$ cat src/rtl/if_fetch_unit.sv
// RV32I instruction-fetch stage: PC, single-outstanding imem requests,
// stall hold, redirect with in-flight fetch discard, misaligned-target fault.
module if_fetch_unit #(
    parameter logic [31:0] RESET_PC  = 32'h0000_0000,
    parameter logic [31:0] NOP_INSTR = 32'h0000_0013
) (
    input  logic        clk,
    input  logic        rst,
    input  logic        stall,
    input  logic        redirect,
    input  logic [31:0] redirect_pc,
    output logic        imem_req_valid,
    output logic [31:0] imem_req_addr,
    input  logic        imem_req_ready,
    input  logic        imem_rsp_valid,
    input  logic [31:0] imem_rsp_data,
    output logic [31:0] pc_out,
    output logic [31:0] instr_out,
    output logic        instr_valid,
    output logic        fetch_fault
);

    typedef enum logic [2:0] {
        IDLE,
        REQ,
        WAIT,
        HOLD,
        DRAIN,
        FAULT
    } state_t;

    state_t state, state_n;

    logic [31:0] pc_reg;
    logic [31:0] req_pc;
    logic [31:0] buf_data;
    logic [31:0] present_data;
    logic        fire;
    logic        redir;
    logic        misalign;
    logic        present;

    assign imem_req_valid = (state == REQ);
    assign imem_req_addr  = pc_reg;
    assign fire           = imem_req_valid & imem_req_ready;
    assign redir          = redirect & (state != FAULT);
    assign misalign       = |redirect_pc[1:0];

    assign present = !redir && !stall &&
                     ((state == WAIT && imem_rsp_valid) ||
                      (state == HOLD));
    assign present_data = (state == HOLD) ? buf_data : imem_rsp_data;

    always_ff @(posedge clk or posedge rst) begin
        if (rst) begin
            state <= IDLE;
        end else begin
            state <= state_n;
        end
    end

    always_comb begin
        state_n = state;
        unique case (state)
            IDLE:  state_n = REQ;
            REQ:   if (fire) state_n = WAIT;
            WAIT: begin
                if (imem_rsp_valid) begin
                    state_n = stall ? HOLD : REQ;
                end
            end
            HOLD:  if (!stall) state_n = REQ;
            DRAIN: if (imem_rsp_valid) state_n = REQ;
            FAULT: state_n = FAULT;
            default: state_n = IDLE;
        endcase
        // Redirect wins; DRAIN only if a response is still owed to us.
        if (redir) begin
            if (misalign) begin
                state_n = FAULT;
            end else if (state == DRAIN) begin
                state_n = imem_rsp_valid ? REQ : DRAIN;
            end else if ((state == WAIT && !imem_rsp_valid) || fire) begin
                state_n = DRAIN;
            end else begin
                state_n = REQ;
            end
        end
    end

    always_ff @(posedge clk or posedge rst) begin
        if (rst) begin
            pc_reg      <= RESET_PC;
            req_pc      <= RESET_PC;
            buf_data    <= NOP_INSTR;
            pc_out      <= 32'h0;
            instr_out   <= NOP_INSTR;
            instr_valid <= 1'b0;
            fetch_fault <= 1'b0;
        end else begin
            if (fire) begin
                req_pc <= pc_reg;
            end
            if (state == WAIT && imem_rsp_valid && stall && !redir) begin
                buf_data <= imem_rsp_data;
            end
            if (redir) begin
                pc_reg      <= redirect_pc;
                buf_data    <= NOP_INSTR;
                instr_out   <= NOP_INSTR;
                instr_valid <= 1'b0;
                if (misalign) begin
                    fetch_fault <= 1'b1;
                end
            end else if (stall) begin
                instr_valid <= instr_valid;
            end else if (present) begin
                pc_out      <= req_pc;
                instr_out   <= present_data;
                instr_valid <= 1'b1;
                pc_reg      <= req_pc + 32'd4;
            end else begin
                instr_out   <= NOP_INSTR;
                instr_valid <= 1'b0;
            end
        end
    end

endmodule

$ cat config.mk
export PLATFORM = asap7
export DESIGN_NAME = if_fetch_unit
export DESIGN_NICKNAME = d
export VERILOG_FILES = /design/src/rtl/if_fetch_unit.sv
export SDC_FILE = /design/constraint.sdc
export NUM_CORES = 1
export LEC_CHECK = 0
export ABC_CLOCK_PERIOD_IN_PS = 512
export BUFFER_PORTS_ARGS = -buffer_cell BUFx4_ASAP7_75t_R
export CAP_MARGIN = 20
export CORE_UTILIZATION = 40
export CORNER = BC
export CTS_BUF_LIST = BUFx4_ASAP7_75t_R
export DETAILED_ROUTE_END_ITERATION = 8
export GPL_TIMING_DRIVEN = 0
export PLACE_DENSITY = 0.69
export SKIP_LAST_GASP = 1
export SYNTH_ARGS = -nofsm -noshare
export SYNTH_HDL_FRONTEND = slang
export SYNTH_SLANG_ARGS = --single-unit
$ cat constraint.sdc
# times in ps, capacitances in fF
create_clock -name clk -period 512 [get_ports clk]
set_input_delay 102.4 -clock clk [delete_from_list [all_inputs] [get_ports clk]]
set_output_delay 102.4 -clock clk [all_outputs]
set_load 2 [all_outputs]
==> reports/metrics.csv <==
stage;metric;value;unit
grt;M2 Usage GRT;0.222;
pwr;Power Density;4830;nW/um^2
layout;nets;1203;
grt;grt ovf;0;
drt;TritonRoute pass-1 iters;4;
setup_path;worst-path fanout max;9;
drt;Total Routed Length;2910;um
setup_path;arrival time at the worst endpoint;189;ps
pwr;worst-case vdd ir drop;1.93;mV
synthesis;number of register bits inferred by synthesis;165;
layout;ratio of cells with drive above 1 in the final layout;0.363;
sta;final slew viol count;0;
clock_network;CTS H-tree depth;4;
drt;Post-DRT Antenna Nets;0;
sta;Fmax achieved;3440;MHz
layout;antenna diode instance count;0;
floorplan;die footprint;372;sq um
layout;Post-Route Utilization;0.521;
synthesis;Primary FF master, synth;DFFASRHQNx1;
hold_path;min-delay worst type;flip-flop to flip-flop;
clock_network;setup bufs post-CTS;0;
placement;PortBufs;167;
clock_network;worst skew pair latency;58;ps
placement;pre-CTS setup slack;218;ps
synthesis;post-synthesis area per instance;0.153;sq um
grt;Total GRT Usage;0.0974;
placement;placed cell count;1240;
synthesis;Netlist cell types;34;
sta;Slew @ Worst Pin;135;ps
floorplan;die outline width;19.3;um
synthesis;synth cell count leaders;DFFASRHQNx1, NAND2x1, INVx1;
drt;1st-iter DRT viols;253;
clock_network;CTS max path bufs;2;
setup_path;Crit Reg-Reg Startpoint;req_pc[2];
layout;Non-Filler Instances;1272;
placement;DP Area;148;sq um
clock_network;hold buffer count at cts;0;
flow_run;Max-cap violations;0;
layout;Area Growth Syn to Fin;27.6;%
floorplan;Core ar.;293;sq um
placement;dpl hpwl;2160;um
grt;largest net degree at the start of global routing;66;
synthesis;synth top area cells;DFFASRHQNx1, NAND2x1, OA21x2;
clock_network;Num CTS Buffers;17;
sta;WHS;38.9;ps
synthesis;total number of yosys warnings;1;
synthesis;FFs w/ async S/R, synth;1.00;
sta;Final Cycle Share;0.569;
clock_network;clock transition at the registers of the reported paths;22;ps
sta;skew final;5.33;ps
sta;fin crit period;291;ps
sta;RSZ-0062 raised after global routing;false;
setup_path;Crit Path Category;flip-flop to output port;
layout;cell area after layout;153;sq um
grt;routing usage on M3;0.194;
placement;GPL Wtd Cong;0.542;
grt;first-pass GRT wire length;4510;um
pwr;Tot Pwr;0.738;mW
sta;# setup viols final;0;
drt;# DRC;0;
clock_network;TritonCTS clock tree;built;
clock_network;CTS root buffer;BUFx4;
sta;setup TNS;0;ps
sta;setup ws final;221;ps
sta;Slew headroom;0.577;
floorplan;die height;19.3;um
drt;Vias;8876;
setup_path;CP startpoint;state[1];
drt;vias per inst;6.98;
setup_path;CP required;410;ps
synthesis;post-synthesis sequential area ratio;0.523;
synthesis;area share of the largest cell type after synthesis;0.523;
setup_path;Crit. End Element;output port;
layout;fillers;1567;
clock_network;# resized after CTS;0;
grt;M4 Track Usage GR;0.0369;
synthesis;synthesized area;120;sq um
hold_path;worst min-delay path startpoint;imem_req_addr[9];
pwr;P_leak;85.2;nW
synthesis;Yosys top cell by area;DFFASRHQNx1;
setup_path;Worst Setup Start Kind;flip-flop;
run_status;outcome;completed;
setup_path;R2R Setup Slk;244;ps
grt;GRT busiest layer;M2;
floorplan;row cnt;63;
drt;WL per Instance;2.29;um
synthesis;Cells after Synth;781;
synthesis;most common cell in the netlist;DFFASRHQNx1;
clock_network;total clock sinks;165;
floorplan;Top Ports;169;
sta;final hold vios;0;
grt;vias in the first global route;8319;
floorplan;initial core utilization;0.408;
## layout make-up
type	count	area [sq um]	share of cell area
flip-flops and latches	165	62.5	0.410
repair buffers	169	17.7	0.116
inverters	109	4.81	0.0315
clock inverters	15	2.70	0.0177
clock buffers	17	1.74	0.0114
plain buffers	62	4.77	0.0313
well taps	126	3.67	0.0241
multi-input cells	444	47.4	0.311
tie cells	165	7.22	0.0473
## flip-flops by register name, indices dropped and copies added (netlist names)
register	flops
instr_valid	1
fetch_fault	1
buf_data	32
req_pc	32
state	3
instr_out	32
imem_req_addr	32
pc_out	32
## routing by layer
metal  routed length [um]  share of wire
M2                   1060           0.36
M3                   1410           0.48
M5                    101          0.035
M6                      0              0
M4                    339           0.12
M7                      0              0
## path summary, 6_finish.rpt
| check | end | depth (start not counted) |
|---|---|---|
| max | imem_req_valid | 4 |
| min | imem_req_addr[9] | 1 |
| max reg2reg | imem_req_addr[20] | 7 |
| min reg2reg | imem_req_addr[9] | 1 |
| max in group asynchronous | instr_out[0] | 3 |
| min in group asynchronous | pc_out[30] | 2 |
## cell families after synthesis
kind of cell	after synthesis	synth area share
compound gates	235	0.228
simple gates	190	0.143
buf+inv	171	0.0798
flops	165	0.523
xor+xnor	19	0.0255
other cells	1	0.000366
## power breakdown
part	switching (mW)	internal (mW)
clock network	0.202	0.102
logic	0.0447	0.0417
registers	0.00594	0.341
## worst max-delay path: stages, from the launching register on
cell and delay, ps:
DFFASRHQNx1 42, BUFx2 25, AND3x1 21, BUFx2 20, BUFx4 22
## cell usage in the layout, fill, tap and decap left out, types with 3 or more instances in the layout
| cell type | synthesis | final |
|---|---|---|
| TIEHIx1 | 1 | 165 |
| NAND2x1 | 125 | 125 |
| AND3x1 | 6 | 6 |
| AO22x1 | 8 | 8 |
| OR3x1 | 24 | 24 |
| AO221x1 | 6 | 6 |
| INVx2 | 0 | 3 |
| OA21x2 | 68 | 68 |
| BUFx6f | 3 | 3 |
| BUFx4 | 0 | 184 |
| OR5x1 | 3 | 3 |
| INVx5 | 0 | 3 |
| AO21x1 | 19 | 19 |
| BUFx2 | 57 | 57 |
| NOR2x1 | 3 | 3 |
| XOR2x2 | 18 | 18 |
| OA211x2 | 34 | 34 |
| DFFASRHQNx1 | 165 | 165 |
| CKINVDCx5p33 | 0 | 4 |
| AOI21x1 | 6 | 6 |
| AND2x2 | 4 | 4 |
| OR2x2 | 8 | 8 |
| INVx1 | 109 | 108 |
| OR4x1 | 13 | 13 |
| OAI21x1 | 38 | 38 |
| AO222x2 | 14 | 14 |
| AO32x1 | 33 | 33 |
Note: power is estimated with default switching activity, not from simulation.
